<file path="src/rtl/mem_access_unit.sv">
// Load/store sequencer in front of the 8-bit data memory; one request in flight at a time.
// Define MEMACC_WIDE_EN to enable 16-bit accesses split into two consecutive byte accesses.
module mem_access_unit #(
  parameter int unsigned ADDR_W = 8,
  parameter int unsigned DATA_W = 8
) (
  input  logic                  clk,
  input  logic                  rst_n,
  input  logic                  req_valid,
  output logic                  req_ready,
  input  logic                  req_we,
  input  logic                  req_wide,
  input  logic [ADDR_W-1:0]     req_addr,
  input  logic [2*DATA_W-1:0]   req_wdata,
  output logic                  rsp_valid,
  output logic [2*DATA_W-1:0]   rsp_rdata,
  output logic                  mem_read,
  output logic                  mem_write,
  output logic [ADDR_W-1:0]     mem_addr,
  output logic [DATA_W-1:0]     mem_wdata,
  input  logic [DATA_W-1:0]     mem_rdata,
  output logic                  busy
);

  typedef enum logic [1:0] {StIdle, StIssueLo, StIssueHi, StWait} state_e;

  state_e              state_q;
  logic                we_q;
  logic [ADDR_W-1:0]   addr_q;
  logic [DATA_W-1:0]   wdata_lo_q;
  logic                rsp_valid_q;
  logic [2*DATA_W-1:0] rsp_rdata_q;

`ifdef MEMACC_WIDE_EN
  logic                wide_q;
  logic [DATA_W-1:0]   wdata_hi_q;
  logic [DATA_W-1:0]   rdata_lo_q;
`else
  // Wide request fields have no effect in the narrow-only build.
  logic unused_wide;
  assign unused_wide = ^{req_wide, req_wdata[2*DATA_W-1:DATA_W]};
`endif

  always_ff @(posedge clk or negedge rst_n) begin
    if (!rst_n) begin
      state_q     <= StIdle;
      we_q        <= 1'b0;
      addr_q      <= '0;
      wdata_lo_q  <= '0;
      rsp_valid_q <= 1'b0;
      rsp_rdata_q <= '0;
`ifdef MEMACC_WIDE_EN
      wide_q      <= 1'b0;
      wdata_hi_q  <= '0;
      rdata_lo_q  <= '0;
`endif
    end else begin
      rsp_valid_q <= 1'b0;
      unique case (state_q)
        StIdle: begin
          if (req_valid) begin
            we_q       <= req_we;
            addr_q     <= req_addr;
            wdata_lo_q <= req_wdata[DATA_W-1:0];
`ifdef MEMACC_WIDE_EN
            wide_q     <= req_wide;
            wdata_hi_q <= req_wdata[2*DATA_W-1:DATA_W];
`endif
            state_q    <= StIssueLo;
          end
        end
        StIssueLo: begin
`ifdef MEMACC_WIDE_EN
          if (wide_q)     state_q <= StIssueHi;
          else if (we_q)  state_q <= StIdle;
          else            state_q <= StWait;
`else
          state_q <= we_q ? StIdle : StWait;
`endif
        end
`ifdef MEMACC_WIDE_EN
        StIssueHi: begin
          // Low byte read in StIssueLo arrives now.
          rdata_lo_q <= mem_rdata;
          state_q    <= we_q ? StIdle : StWait;
        end
`endif
        StWait: begin
          rsp_valid_q <= 1'b1;
`ifdef MEMACC_WIDE_EN
          rsp_rdata_q <= wide_q ? {mem_rdata, rdata_lo_q} : {{DATA_W{1'b0}}, mem_rdata};
`else
          rsp_rdata_q <= {{DATA_W{1'b0}}, mem_rdata};
`endif
          state_q     <= StIdle;
        end
        default: state_q <= StIdle;
      endcase
    end
  end

  always_comb begin
    mem_read  = 1'b0;
    mem_write = 1'b0;
    mem_addr  = '0;
    mem_wdata = '0;
    unique case (state_q)
      StIssueLo: begin
        mem_read  = !we_q;
        mem_write = we_q;
        mem_addr  = addr_q;
        mem_wdata = wdata_lo_q;
      end
`ifdef MEMACC_WIDE_EN
      StIssueHi: begin
        mem_read  = !we_q;
        mem_write = we_q;
        mem_addr  = addr_q + ADDR_W'(1);
        mem_wdata = wdata_hi_q;
      end
`endif
      default: ;
    endcase
  end

  assign req_ready = (state_q == StIdle);
  assign busy      = (state_q != StIdle);
  assign rsp_valid = rsp_valid_q;
  assign rsp_rdata = rsp_rdata_q;

endmodule

</file>
<file path="config.mk">
export PLATFORM = ihp-sg13g2
export DESIGN_NAME = mem_access_unit
export DESIGN_NICKNAME = d
export VERILOG_FILES = /design/src/rtl/mem_access_unit.sv
export SDC_FILE = /design/constraint.sdc
export NUM_CORES = 1
export LEC_CHECK = 0
export BUFFER_PORTS_ARGS = -buffer_cell sg13g2_buf_1
export CELL_PAD_IN_SITES_DETAIL_PLACEMENT = 1
export CELL_PAD_IN_SITES_GLOBAL_PLACEMENT = 2
export CORE_MARGIN = 24
export CORE_UTILIZATION = 29
export DETAILED_ROUTE_END_ITERATION = 8
export HOLD_SLACK_MARGIN = 0.12
export PLACE_DENSITY = 0.79
export SYNTH_ARGS = -nofsm -noshare
export SYNTH_HDL_FRONTEND = slang
export SYNTH_SLANG_ARGS = --single-unit
</file>
<file path="constraint.sdc">
create_clock -name clk -period 0.9 [get_ports clk]
set_input_delay 0.09 -clock clk [delete_from_list [all_inputs] [get_ports clk]]
set_output_delay 0.09 -clock clk [all_outputs]
set_load 0.05 [all_outputs]
</file>
<file path="ihp-sg13g2_excerpts/config.mk">
# Some lines of ihp-sg13g2/config.mk
# A value set with ?= is a default, which the design's own settings replace.
export DONT_USE_CELLS += \
sg13g2_lgcp_1 \
sg13g2_sighold \
sg13g2_slgcp_1 \
sg13g2_dfrbp_2
export IO_PLACER_V ?= Metal2
export IO_PLACER_H ?= Metal3
export MIN_ROUTING_LAYER    ?= Metal2
export MAX_ROUTING_LAYER    ?= Metal5
</file>
<file path="ihp-sg13g2_excerpts/tech.lef">
# Some lines of ihp-sg13g2/lef/sg13g2_tech.lef
LAYER Metal1
  TYPE ROUTING ;
  DIRECTION HORIZONTAL ;
  PITCH 0.42 ;
  WIDTH 0.16 ;
END Metal1
LAYER Metal2
  TYPE ROUTING ;
  DIRECTION VERTICAL ;
  PITCH 0.48 ;
  WIDTH 0.20 ;
END Metal2
LAYER Metal3
  TYPE ROUTING ;
  DIRECTION HORIZONTAL ;
  PITCH 0.42 ;
  WIDTH 0.20 ;
END Metal3
LAYER Metal4
  TYPE ROUTING ;
  DIRECTION VERTICAL ;
  PITCH 0.48 ;
  WIDTH 0.20 ;
END Metal4
LAYER Metal5
  TYPE ROUTING ;
  DIRECTION HORIZONTAL ;
  PITCH 0.42 ;
  WIDTH 0.20 ;
END Metal5
# Some lines of ihp-sg13g2/lef/sg13g2_stdcell.lef
SITE CoreSite
  CLASS CORE ;
  SIZE 0.48 BY 3.78 ;
END CoreSite
</file>
<file path="ihp-sg13g2_excerpts/setRC.tcl">
# Some lines of ihp-sg13g2/setRC.tcl
# Resistance in kohm and capacitance in pF, per um of wire. Final timing uses extracted values instead.
set_layer_rc -layer Metal2 -resistance 2.53519E-03 -capacitance 1.69121E-04
set_layer_rc -layer Metal3 -resistance 1.54329E-03 -capacitance 1.82832E-04
set_layer_rc -layer Metal4 -resistance 6.31424E-04 -capacitance 1.66454E-04
set_layer_rc -layer Metal5 -resistance 6.84051E-04 -capacitance 8.57431E-05
set_wire_rc -signal -resistance 2.07259E-03 -capacitance 1.73072E-04
set_wire_rc -clock -resistance 2.48603E-03 -capacitance 1.44812E-04
</file>
<file path="ihp-sg13g2_excerpts/cells.lib">
/* Parts of the Liberty data used for synthesis and timing (excerpt, values as in the source).
   Cells: for some kinds of gate, the type with the most instances after synthesis of the first run.
   Some cells of the worst setup path after layout of the first run are included. Delay tables are
   given for some arcs of that path, cut to the rows and columns near its slews and loads.
   Everything else is left out. */
/* ihp-sg13g2/lib/sg13g2_stdcell_typ_1p20V_25C.lib */
library (sg13g2_stdcell_typ_1p20V_25C) {
  delay_model : table_lookup;
  capacitive_load_unit (1,pf);
  leakage_power_unit : "1pW";
  time_unit : "1ns";
  voltage_unit : "1V";
  nom_temperature : 25;
  nom_voltage : 1.2;
  operating_conditions (sg13g2_stdcell_typ_1p20V_25C) {
    process : 1;
    temperature : 25;
    voltage : 1.2;
  }
  lu_table_template (TIMING_DELAY_7x7ds1) {
    variable_1 : input_net_transition;
    variable_2 : total_output_net_capacitance;
  }
  cell (sg13g2_and2_1) {
    area : 9.072;
    cell_leakage_power : 137.61;
    pin (X) {
      direction : "output";
      function : "(A*B)";
    }
    pin (A) {
      direction : "input";
      capacitance : 0.00254256;
    }
    pin (B) {
      direction : "input";
      capacitance : 0.00253612;
    }
  }
  cell (sg13g2_and2_2) {
    area : 10.8864;
    pin (X) {
      direction : "output";
      function : "(A*B)";
      timing () {
        related_pin : "B";
        timing_sense : positive_unate;
        timing_type : combinational;
        cell_rise (TIMING_DELAY_7x7ds1) {
          index_1 ("0.0186, 0.0966");
          index_2 ("0.001, 0.0468");
          values ( \
            "0.0863817, 0.164218", \
            "0.119986, 0.198528" \
          );
        }
      }
    }
    pin (A) {
      direction : "input";
      capacitance : 0.00253864;
    }
    pin (B) {
      direction : "input";
      capacitance : 0.00255322;
    }
  }
  cell (sg13g2_buf_1) {
    area : 7.2576;
    cell_leakage_power : 110.317;
    pin (X) {
      direction : "output";
      function : "A";
    }
    pin (A) {
      direction : "input";
      capacitance : 0.00226339;
    }
  }
  cell (sg13g2_buf_2) {
    area : 9.072;
    pin (X) {
      direction : "output";
      function : "A";
      timing () {
        related_pin : "A";
        timing_sense : positive_unate;
        timing_type : combinational;
        cell_rise (TIMING_DELAY_7x7ds1) {
          index_1 ("0.0186, 0.0966");
          index_2 ("0.001, 0.0468");
          values ( \
            "0.0560683, 0.126202", \
            "0.0935084, 0.164723" \
          );
        }
      }
    }
    pin (A) {
      direction : "input";
      capacitance : 0.00261926;
    }
  }
  cell (sg13g2_buf_8) {
    area : 23.5872;
    pin (X) {
      direction : "output";
      function : "A";
      timing () {
        related_pin : "A";
        timing_sense : positive_unate;
        timing_type : combinational;
        cell_rise (TIMING_DELAY_7x7ds1) {
          index_1 ("0.0186, 0.0966");
          index_2 ("0.001, 0.1872, 0.312");
          values ( \
            "0.0558704, 0.128711, 0.172578", \
            "0.0936785, 0.167695, 0.211413" \
          );
        }
      }
    }
    pin (A) {
      direction : "input";
      capacitance : 0.00856578;
    }
  }
  cell (sg13g2_dfrbpq_1) {
    area : 48.9888;
    cell_leakage_power : 510.516;
    pin (Q) {
      direction : "output";
      function : "IQ";
    }
    pin (CLK) {
      direction : "input";
      capacitance : 0.00276968;
    }
    pin (D) {
      direction : "input";
      capacitance : 0.00141962;
    }
    pin (RESET_B) {
      direction : "input";
      capacitance : 0.00508666;
    }
    ff (IQ,IQN) {
      clear : "RESET_B'";
      clocked_on : "CLK";
      next_state : "D";
    }
  }
  cell (sg13g2_dfrbpq_2) {
    area : 50.8032;
    pin (Q) {
      direction : "output";
      function : "IQ";
      timing () {
        related_pin : "CLK";
        timing_sense : non_unate;
        timing_type : rising_edge;
        cell_rise (TIMING_DELAY_7x7ds1) {
          index_1 ("0.0186, 0.0966");
          index_2 ("0.001, 0.0468");
          values ( \
            "0.167479, 0.239245", \
            "0.205028, 0.276785" \
          );
        }
      }
    }
    pin (CLK) {
      direction : "input";
      capacitance : 0.00277906;
    }
    pin (D) {
      direction : "input";
      capacitance : 0.00142328;
    }
    pin (RESET_B) {
      direction : "input";
      capacitance : 0.00513072;
    }
    ff (IQ,IQN) {
      clear : "RESET_B'";
      clocked_on : "CLK";
      next_state : "D";
    }
  }
  cell (sg13g2_mux2_1) {
    area : 18.144;
    cell_leakage_power : 246.339;
    pin (X) {
      direction : "output";
      function : "(!S*A0)+(S*A1)";
    }
    pin (A0) {
      direction : "input";
      capacitance : 0.00278055;
    }
    pin (A1) {
      direction : "input";
      capacitance : 0.00288461;
    }
    pin (S) {
      direction : "input";
      capacitance : 0.00505031;
    }
  }
  cell (sg13g2_nor2b_1) {
    area : 9.072;
    cell_leakage_power : 130.258;
    pin (Y) {
      direction : "output";
      function : "!(A+!B_N)";
    }
    pin (A) {
      direction : "input";
      capacitance : 0.00292348;
    }
    pin (B_N) {
      direction : "input";
      capacitance : 0.00226593;
    }
  }
  cell (sg13g2_nor2b_2) {
    area : 12.7008;
    pin (Y) {
      direction : "output";
      function : "!(A+!B_N)";
      timing () {
        related_pin : "B_N";
        timing_sense : positive_unate;
        timing_type : combinational;
        cell_rise (TIMING_DELAY_7x7ds1) {
          index_1 ("0.0186, 0.0966, 0.174");
          index_2 ("0.001, 0.0468, 0.078");
          values ( \
            "0.0785573, 0.213982, 0.30378", \
            "0.116584, 0.252127, 0.34221", \
            "0.14183, 0.278166, 0.368214" \
          );
        }
      }
    }
    pin (A) {
      direction : "input";
      capacitance : 0.00567165;
    }
    pin (B_N) {
      direction : "input";
      capacitance : 0.00268047;
    }
  }
}
</file>
# After elaboration in Yosys (flattened, before gate mapping)
# Cells that the tools add are included.
# Widths: inputs -> output; s select.
# word_totals
regBits,28
input_bits,37
elab_cells,21
# classes
n_eq_ne,3
muxes,8
n_reduce_logical,4
# ops
operator,count
$mux 8,2
$mux 2,2
$pmux 2 s2,1
$mux 1,3
$eq 2x1->1 const B,1
$eq 2x2->1 const B,1
$logic_not 2->1,1
$ne 2x2->1 const B,1
$reduce_and 2->1,1
$reduce_bool 2->1,1
$logic_not 1->1,1

# Depth between registers and ports, before layout
# Gate-level depths: netlist of the first run.
# depth
ltp_word,2
ltp_mapped,5

# Least setup slack after synthesis of the first run
# OpenSTA, ideal clock, no wires.
# synth_timing
kind,reg2reg
from,register state_q[1]
to,register we_q
setup_ps,118
t_arrival_ps,808
t_required_ps,782
slack_ps,-26
stages_incl_launch_ff,6
cell_sequence,dfrbpq_1 nor2_2 nand2_2 buf_8 buf_16 mux2_1
# synth_via
elab_chain_len,2
# synth_lines
item,line,text
start: declaration,27,state_e state_q;
start signal: assignment,46,state_q <= StIdle;
start signal: assignment,69,state_q <= StIssueLo;
start signal: assignment,78,state_q <= we_q ? StIdle : StWait;
$logic_not 2->1,-,
via req_ready,10,"output logic req_ready,"
$reduce_and 2->1 (no source line),-,
end signal: assignment,62,we_q <= req_we;
end: declaration,28,logic we_q;
# The timed path passes the listed nets, and every way through them passes these cells.
# A chain may end at the register's enable or synchronous reset.

# Worst setup path after layout of the first run
# layout_timing
from,register state_q[0]
to,output mem_wdata[1]
# layout_via
elab_chain_len,2
# layout_lines
item,line,text
$eq 2x1->1,107,unique case (state_q)
$mux 8,107,
end: declaration,20,"output logic [DATA_W-1:0] mem_wdata,"
# Every way passes these cells.

# Cells and area after synthesis of the first run, for the excerpt's cell types
# synth_cells_by_type
lib_cell,count,area_um2
dfrbpq_1,28,1371.7
mux2_1,18,326.6
and2_1,17,154.2
buf_1,8,58.1
buf_2,3,27.2
nor2b_1,3,27.2
buf_8,1,23.6
types not in the excerpt (9),17,259.5
total,95,2248.0

# Worst setup path after layout of the first run, arc by arc
# With extracted wires. A load is pins plus wire; the timer also models wire resistance, so a delay can differ from the table's value at that load.
# layout_launch
kind,reg2out
launch_clk_at_ns,0.1868
# layout_path_arcs
lib_cell,pins,edge_in_out,wire_delay_in_ns,input_transition_ns,load_pF,arc_delay_ns,out_arrival_ns
dfrbpq_2,CLK->Q,rise->rise,0.0000,0.0445,0.0079,0.1907,0.3774
nor2b_2,B_N->Y,rise->rise,0.0001,0.0311,0.0080,0.1052,0.4827
buf_2,A->X,rise->rise,0.0000,0.0578,0.0206,0.1049,0.5876
buf_8,A->X,rise->rise,0.0004,0.0526,0.0300,0.0836,0.6716
and2_2,B->X,rise->rise,0.0004,0.0290,0.0139,0.1128,0.7848
buf_8,A->X,rise->rise,0.0003,0.0457,0.0561,0.0901,0.8751
# layout_capture
t_arrival_ns,0.8764
t_required_ns,0.8100
slack_ns,-0.0664

==> flow_summary_export.csv, run 1 <==
group,metric,value,unit
timing,period_needed,0.966,ns
clocking,ctsRootBufferMaster,"buf_4",
yosys,synth.top_cell.area_share,61.0,%
layout,syn2layout_area_growth,61.3,%
grt,grt_pass1_vias,1085,
yosys,syn_area,0.00225,mm2
yosys,synth-warning-count,1,
timing,hold_viol,0,
grt,grt.overflow.total,0,
layout,final_util,49.7,%
floorplanning,start_util,30.8,%
floorplanning,die_area,0.0185,mm2
grt,grt_usage,4.17,%
drt,wl_per_cell,28.3,um
critical_path,reg2reg_from,"state_q[0]",
layout,nets,233,
place,portBuffers,56,
critical_path,arrival,0.88,ns
timing,drv_fanout,0,
clocking,cts_buffers,5,
power,ir_drop,12.9,mV
timing,post-route-period-util,107,%
clocking,clockBufferDepth,2,
critical_path,worst-setup-path-type,"flop to primary output",
yosys,post_synth.cell_area_avg,23.7,um2
place,dpl-instance-area,0.00296,mm2
layout,finalInstanceArea,0.00363,mm2
floorplanning,die_h,136,um
drt,remaining_drc_errors,0,
yosys,synth_cell_type_count,16,
timing,fmax,1030,MHz
flow_run,max_cap_violations,0,
timing,fin_skew,0.00463,ns
drt,wirelength,5570,um
power,p_per_area,1840,mW/mm2
power,leakagePower,0.253,uW
layout,fill_cells,456,
floorplanning,core,0.00730,mm2
floorplanning,fp-row-count,22,
timing,slew_viol_final,0,
place,place_ws,0.0389,ns
yosys,syn_inst,95,
outcome,status,"complete, but fails checks",
floorplanning,die_w,136,um
critical_path,path_max_fanout,7,
grt,grt_max_degree,9,
grt,grt_pass1_wl,8290,um
drt,vias,949,
layout,drive_gt1_share,25.4,%
yosys,seq_area_frac_synth,61.0,%
yosys,synth_top_cell_by_area,"dfrbpq_1",
timing,worst_pin_slew,0.241,ns
critical_path,ff2ff_setup_slack,-0.01,ns
hold_path,min_path_type,"input port to async pin",
clocking,cts_max_level,2,
timing,setup_viol,24,
outcome,failed_checks,"negative setup slack",
timing,timing.final.ws_setup,-0.0664,ns
clocking,cts_tree,"done",
critical_path,critPathLaunch,"state_q[0]",
power,p_total,6670,uW
drt,viasPerCell,4.82,
drt,drt-pass1-iter-count,4,
critical_path,worstSetupEndpointType,"primary output",
yosys,synth.area.top_cells,"dfrbpq_1 (61%), mux2_1 (15%), and2_1 (6.9%)",
drt,final_antenna_net_count,0,
timing,grt_setup_unrepaired,"true",
clocking,clock_sinks,28,
grt,antenna_found_initial,0,
timing,tns,-0.901,ns
clocking,path_clk_slew,0.05,ns
floorplanning,tap_cells,0,
place,gp_congestion,0.523,
critical_path,cp.required,0.81,ns
clocking,insertion_delay,0.19,ns
place,dp_hpwl,4420,um
critical_path,critPathLaunchType,"flop",
floorplanning,io_pins,74,
timing,slew-limit-headroom,90.4,%
yosys,synth-seq-cells,28,
drt,initialDrtViolationCount,31,
layout,antenna-diode-count,0,
## sequential cells by signal (all words and copies together), names as in the netlist
signal / count
addr_q: 8
rsp_rdata: 8
wdata_lo_q: 8
state_q: 2
rsp_valid: 1
we_q: 1
## report_power, final
| part | switching [uW] | internal [uW] |
|---|---|---|
| sequential | 215 | 2520 |
| combinational | 1710 | 1740 |
| clock | 241 | 243 |
## worst paths after layout
kind / cells past startpoint / endpoint
setup / recovery: 5 / mem_wdata[1]
min in group clk: 1 / state_q[1]
setup reg to reg: 7 / wdata_lo_q[6]
hold reg to reg: 1 / state_q[1]
hold / removal: 1 / addr_q[7]
max in group asynchronous: 2 / addr_q[1]
## synthesized netlist by cell type, drive strengths merged
library cell and number:
a21oi 1, nor2b 3, nand2b 2, nand2 2
buf 13, tielo 1, inv 2, nor2 1
dfrbpq 28, and2 17, mux2 25
## cells in the final DEF (no fill, tap or decap), drive strengths merged, types with 2 or more instances in the layout
master       netlist  routed
mux2              25      25
and2              17      17
inv                2       2
nand2b             2       2
buf               13      82
nor2b              3       3
dfrbpq            28      28
tielo              1       8
dlygate4sd3        0      26
nand2              2       2
## cell families (layout without fill, tap and decap cells)
group | Yosys count | in the layout | share of synthesized area (%)
DFF | 28 | 28 | 61.0
other | 1 | 8 | 0.323
buffers and inverters | 15 | 110 | 7.34
and+or+nand+nor | 25 | 25 | 10.2
muxes | 25 | 25 | 20.7
AOI/OAI and AO/OA | 1 | 1 | 0.404
## timing repair
item	4_1_cts	5_1_grt
gates resized for setup	4	16
endpoints found under the hold margin	26	0
setup buffers	3	4
setup endpoints to repair	18	43
hold buffers	26	0
pin swaps	5	2
## stage by stage
stage	std cells	hold slack, ns
floorplan	102	0.187
global placement	156	0.275
detailed placement	156	0.285
CTS	193	0.188
global route	197	0.201
finish	197	0.190
## per-layer routing
layer	vias to the layer above	routed length (um)	GRT usage, %
Metal3	6	2280	6.01
Metal5	-	0	0
Metal1	518	-	-
Metal2	425	3260	11.3
Metal4	0	31	0
## critical path: stages, from the launching register on
cell and delay, ns:
dfrbpq_2 0.19, nor2b_2 0.11, buf_2 0.10, buf_8 0.08
and2_2 0.11, buf_8 0.09
## layout make-up
type	instances	area, um2	share of cell area, %
Multi-Input combinational cell	51	711	19.6
Tie cell	8	58.1	1.60
Inverter	2	12.7	0.350
Sequential cell	28	1370	37.9
Clock buffer	8	94.3	2.60
Timing Repair Buffer	100	1380	38.0
Power figures use the tool's default switching activity.
==> inputs of run 2 (changes only) <==
--- a/config.mk
+++ b/config.mk
@@ -6,7 +6,7 @@
 export NUM_CORES = 1
 export LEC_CHECK = 0
 export BUFFER_PORTS_ARGS = -buffer_cell sg13g2_buf_1
-export CELL_PAD_IN_SITES_DETAIL_PLACEMENT = 1
+export CELL_PAD_IN_SITES_DETAIL_PLACEMENT = 2
 export CELL_PAD_IN_SITES_GLOBAL_PLACEMENT = 2
 export CORE_MARGIN = 24
 export CORE_UTILIZATION = 29
==> constraint.sdc (replaced) <==
create_clock -name clk -period 1.1 [get_ports clk]
set_input_delay 0.11 -clock clk [delete_from_list [all_inputs] [get_ports clk]]
set_output_delay 0.11 -clock clk [all_outputs]
set_load 0.05 [all_outputs]
==> flow_summary_export.csv, run 2 (synthesis gave the netlist of run 1 again) <==
group,metric,value,unit
outcome,status,"completed",
layout,final_common_cell,"buf_1",
power,p_per_area,1530,mW/mm2
timing,timing.final.ws_setup,0.0592,ns
grt,grt_pass1_vias,1087,
timing,drv_fanout,0,
hold_path,holdPathEnd,"addr_q[0]",
critical_path,reg2reg_from,"state_q[0]",
layout,antenna-diode-count,0,
clocking,cts_tree,"done",
timing,slew-limit-headroom,89.8,%
critical_path,worst-setup-path-type,"flop to primary output",
drt,wl_per_cell,32.5,um
timing,post-route-period-util,94.6,%
critical_path,ff2ff_setup_slack,0.18,ns
floorplanning,tap_cells,0,
critical_path,arrival,0.93,ns
floorplanning,die_w,136,um
flow_run,max_cap_violations,0,
timing,fin_skew,0.00300,ns
place,gp_congestion,0.518,
drt,drt-pass1-iter-count,4,
clocking,path_clk_slew,0.05,ns
clocking,ctsRootBufferMaster,"buf_4",
timing,whs,0.131,ns
layout,syn2layout_area_growth,56.5,%
hold_path,min_path_type,"input port to flop",
place,place_ws,0.115,ns
drt,wirelength,6240,um
timing,setup_viol,0,
critical_path,cp.required,0.99,ns
clocking,cts_max_level,2,
layout,finalInstanceArea,0.00352,mm2
drt,drt-metal2-wl,3790,um
floorplanning,start_util,30.8,%
floorplanning,die_area,0.0185,mm2
critical_path,r2r_end,"rsp_rdata[7]",
drt,final_antenna_net_count,0,
hold_path,hp-start,"req_addr[0]",
floorplanning,fp-row-count,22,
place,dpl-instance-area,0.00290,mm2
place,portBuffers,56,
timing,hold_viol,0,
grt,grt_max_degree,9,
place,dp_hpwl,4720,um
drt,wl_metal3,2420,um
clocking,clockBufferDepth,2,
clocking,insertion_delay,0.19,ns
timing,slew_viol_final,0,
timing,period_needed,1.04,ns
hold_path,holdPathStages,2,
grt,grt_usage,4.54,%
critical_path,critPathLaunchType,"flop",
drt,remaining_drc_errors,0,
clocking,clock_sinks,28,
grt,grt.overflow.total,0,
power,leakagePower,0.267,uW
power,ir_drop,7.05,mV
layout,layout_common_cells,"buf_1 (45), dfrbpq_1 (27), dlygate4sd3_1 (24)",
floorplanning,core,0.00730,mm2
clocking,cts_buffers,5,
timing,grt_setup_unrepaired,"true",
timing,fmax,961,MHz
critical_path,rr_worst_depth,4,
critical_path,path_max_fanout,6,
layout,nets,231,
drt,initialDrtViolationCount,25,
timing,worst_pin_slew,0.256,ns
grt,grt_pass1_wl,8680,um
timing,tns,0,ns
grt,antenna_found_initial,0,
drt,viasPerCell,5.06,
layout,final_util,48.2,%
layout,drive_gt1_share,26.0,%
floorplanning,die_h,136,um
critical_path,worstSetupEndpointType,"primary output",
drt,vias,971,
floorplanning,io_pins,74,
drt,route.metal4.wl,35,um
## run 2: metal layers
layer   GRT usage, %  vias up  share of wire, %
Metal5             0        -                 0
Metal4             0        0              0.56
Metal2          12.9      454                61
Metal3          6.03        6                39
Metal1             -      511                 -
## run 2: critical path, stage by stage (launching register included)
cell and delay [ns]:
dfrbpq_2 0.20, nor2b_2 0.15, buf_8 0.11, buf_2 0.08, and2_1 0.10, buf_8 0.09
## run 2: worst max-delay path by stage
stage | from | end | slack [ns] | depth (start not counted)
5_1_grt | state_q[0] | mem_addr[4] | -0.01 | 5
4_1_cts | state_q[0] | mem_addr[5] | 0.02 | 5
2_1_floorplan | state_q[1] | we_q | 0.17 | 5
3_5_place_dp | state_q[0] | mem_addr[5] | 0.12 | 5
6_report | state_q[0] | mem_addr[3] | 0.06 | 5
3_3_place_gp | state_q[0] | mem_addr[6] | 0.16 | 4
## run 2: layout make-up
| class | instances | area (um2) |
|---|---|---|
| Fill cell | 448 | 3790 |
| Sequential cell | 28 | 1370 |
| Timing Repair Buffer | 98 | 1290 |
| Multi-Input combinational cell | 51 | 717 |
| Clock buffer | 5 | 72.6 |
| Tie cell | 8 | 58.1 |
| Inverter | 2 | 10.9 |
## run 2: power by group
part	total, uW	switching (uW)	internal, uW
Clock	370	202	168
Sequential	2250	188	2060
Combinational	2750	1420	1330
Total	5370	1810	3560
## run 2: what timing repair did
item | CTS | global route
resized for setup | 7 | 15
cloned | 0 | 0
hold buffers | 20 | 4
pin swaps | 0 | 2
hold endpoints to repair | 20 | 4
setup buffers | 4 | 3
setup endpoints to repair | 15 | 14
## run 2: per-stage QoR
stage | instances | total power (uW)
after floorplan | 102 | 3810
after global placement | 156 | 4590
after detailed placement | 156 | 4690
after CTS | 185 | 5190
after global routing | 192 | 5610
final | 192 | 5370
==> inputs of run 3 (changes only) <==
--- a/config.mk
+++ b/config.mk
@@ -9,10 +9,10 @@
 export CELL_PAD_IN_SITES_DETAIL_PLACEMENT = 2
 export CELL_PAD_IN_SITES_GLOBAL_PLACEMENT = 2
 export CORE_MARGIN = 24
-export CORE_UTILIZATION = 29
+export CORE_UTILIZATION = 32
 export DETAILED_ROUTE_END_ITERATION = 8
 export HOLD_SLACK_MARGIN = 0.12
-export PLACE_DENSITY = 0.79
+export PLACE_DENSITY = 0.87
 export SYNTH_ARGS = -nofsm -noshare
 export SYNTH_HDL_FRONTEND = slang
 export SYNTH_SLANG_ARGS = --single-unit
==> constraint.sdc (replaced) <==
create_clock -name clk -period 1.23 [get_ports clk]
set_input_delay 0.123 -clock clk [delete_from_list [all_inputs] [get_ports clk]]
set_output_delay 0.123 -clock clk [all_outputs]
set_load 0.05 [all_outputs]
==> flow_summary_export.csv, run 3 (synthesis gave the netlist of run 1 again) <==
group,metric,value,unit
critical_path,cp.required,1.11,ns
place,dp_hpwl,4630,um
timing,setup_viol,0,
critical_path,crit_path_top_delay_cell,"dfrbpq_1",
floorplanning,core,0.00663,mm2
place,post-place-cells,155,
floorplanning,fp-row-count,21,
critical_path,rr_worst_depth,4,
floorplanning,start_util,33.9,%
clocking,clockBufferDepth,2,
timing,whs,0.127,ns
critical_path,critical-path-top-delay-family,"buffers and inverters",
critical_path,path_max_fanout,6,
floorplanning,die_area,0.0174,mm2
timing,grt_setup_unrepaired,"true",
place,place_ws,0.0880,ns
hold_path,holdPathStages,2,
place,gp_congestion,0.517,
drt,drt-metal2-wl,3360,um
floorplanning,io_pins,74,
layout,finalInstanceArea,0.00306,mm2
layout,antenna-diode-count,0,
drt,wirelength,5810,um
grt,antenna_found_initial,0,
drt,remaining_drc_errors,0,
timing,slew_viol_final,0,
hold_path,holdPathEnd,"addr_q[7]",
hold_path,min_path_type,"input port to flop",
critical_path,worstSetupEndpointType,"primary output",
clocking,cts_buffers,5,
timing,fmax,863,MHz
clocking,cts_max_level,2,
flow_run,max_cap_violations,0,
critical_path,max_stage_delay,0.23,ns
drt,initialDrtViolationCount,37,
power,ir_drop,8.34,mV
timing,hold_viol,0,
timing,post-route-period-util,94.3,%
power,p_per_area,1420,mW/mm2
clocking,cts_tree,"done",
floorplanning,die_h,132,um
drt,route.metal4.wl,48,um
floorplanning,tap_cells,0,
drt,vias,886,
layout,syn2layout_area_growth,36.3,%
drt,drt-pass1-iter-count,4,
layout,layout_common_cells,"buf_1 (48), dfrbpq_1 (28), mux2_1 (18)",
grt,grt.overflow.total,0,
drt,wl_metal3,2410,um
layout,drive_gt1_share,19.7,%
clocking,insertion_delay,0.19,ns
timing,timing.final.ws_setup,0.0706,ns
grt,grt_pass1_vias,1038,
timing,fin_skew,0.00106,ns
drt,wl_per_cell,33.6,um
critical_path,arrival,1.04,ns
timing,period_needed,1.16,ns
drt,viasPerCell,5.12,
floorplanning,die_w,132,um
critical_path,path_cells,"nor2b_2 > buf_1 > and2_1 > buf_1",
grt,grt_max_degree,9,
critical_path,worst-setup-path-type,"flop to primary output",
timing,slew-limit-headroom,89.9,%
clocking,ctsRootBufferMaster,"buf_4",
clocking,path_clk_slew,0.05,ns
timing,drv_fanout,0,
critical_path,cp_common_cell,"buf_1",
critical_path,reg2reg_from,"state_q[1]",
critical_path,r2r_end,"wdata_lo_q[0]",
clocking,clock_sinks,28,
critical_path,ff2ff_setup_slack,0.30,ns
outcome,status,"completed",
layout,final_cells,173,
timing,worst_pin_slew,0.252,ns
hold_path,hp-start,"req_addr[7]",
critical_path,critPathLaunchType,"flop",
layout,final_common_cell,"buf_1",
power,leakagePower,0.242,uW
place,dpl-instance-area,0.00276,mm2
critical_path,crit_buf_inv,2,
drt,final_antenna_net_count,0,
grt,grt_pass1_wl,8510,um
grt,grt_usage,4.68,%
place,portBuffers,56,
layout,nets,212,
timing,tns,0,ns
==> run 3: layout make-up <==
type / instances / area [um2]
inverter: 2 / 10.9
clock buffer: 5 / 72.6
sequential: 28 / 1370
timing repair buffer: 79 / 844
tie: 8 / 58.1
fill: 414 / 3570
multi-input combinational: 51 / 708
==> run 3: worst max-delay path by stage <==
stage / cells after the start / start / endpoint / slack [ns]
2_1_floorplan: 5 / state_q[1] / we_q / 0.30
3_3_place_gp: 4 / state_q[0] / mem_addr[5] / 0.15
3_5_place_dp: 4 / state_q[0] / mem_addr[4] / 0.09
4_1_cts: 4 / state_q[0] / mem_addr[1] / 0.007
5_1_grt: 4 / state_q[0] / mem_write / -0.01
6_report: 4 / state_q[0] / mem_write / 0.07
==> run 3: metal layers <==
metal	vias to the layer above	part of all wire [%]	global-route usage [%]
Metal1	474	-	-
Metal2	410	58	12.5
Metal3	2	41	6.91
Metal4	0	0.83	0
Metal5	-	0	0
==> run 3: per-stage QoR <==
step | power (uW) | utilization (%)
floorplan | 3410 | -
global placement | 3920 | 41.6
detailed placement | 3990 | 41.6
CTS | 4350 | 45.3
global route | 4570 | 46.2
finish | 4370 | 46.2
==> run 3: power breakdown <==
group          internal, uW  switching [uW]
Clock                   150             177
Sequential             1840             169
Combinational           849            1180
==> run 3: repair_timing <==
item | CTS | global route
gates cloned | 0 | 0
endpoints found under the hold margin | 10 | 2
setup buffers | 0 | 1
hold buffers | 10 | 2
resized for setup | 4 | 9
endpoints found under the setup margin | 13 | 13
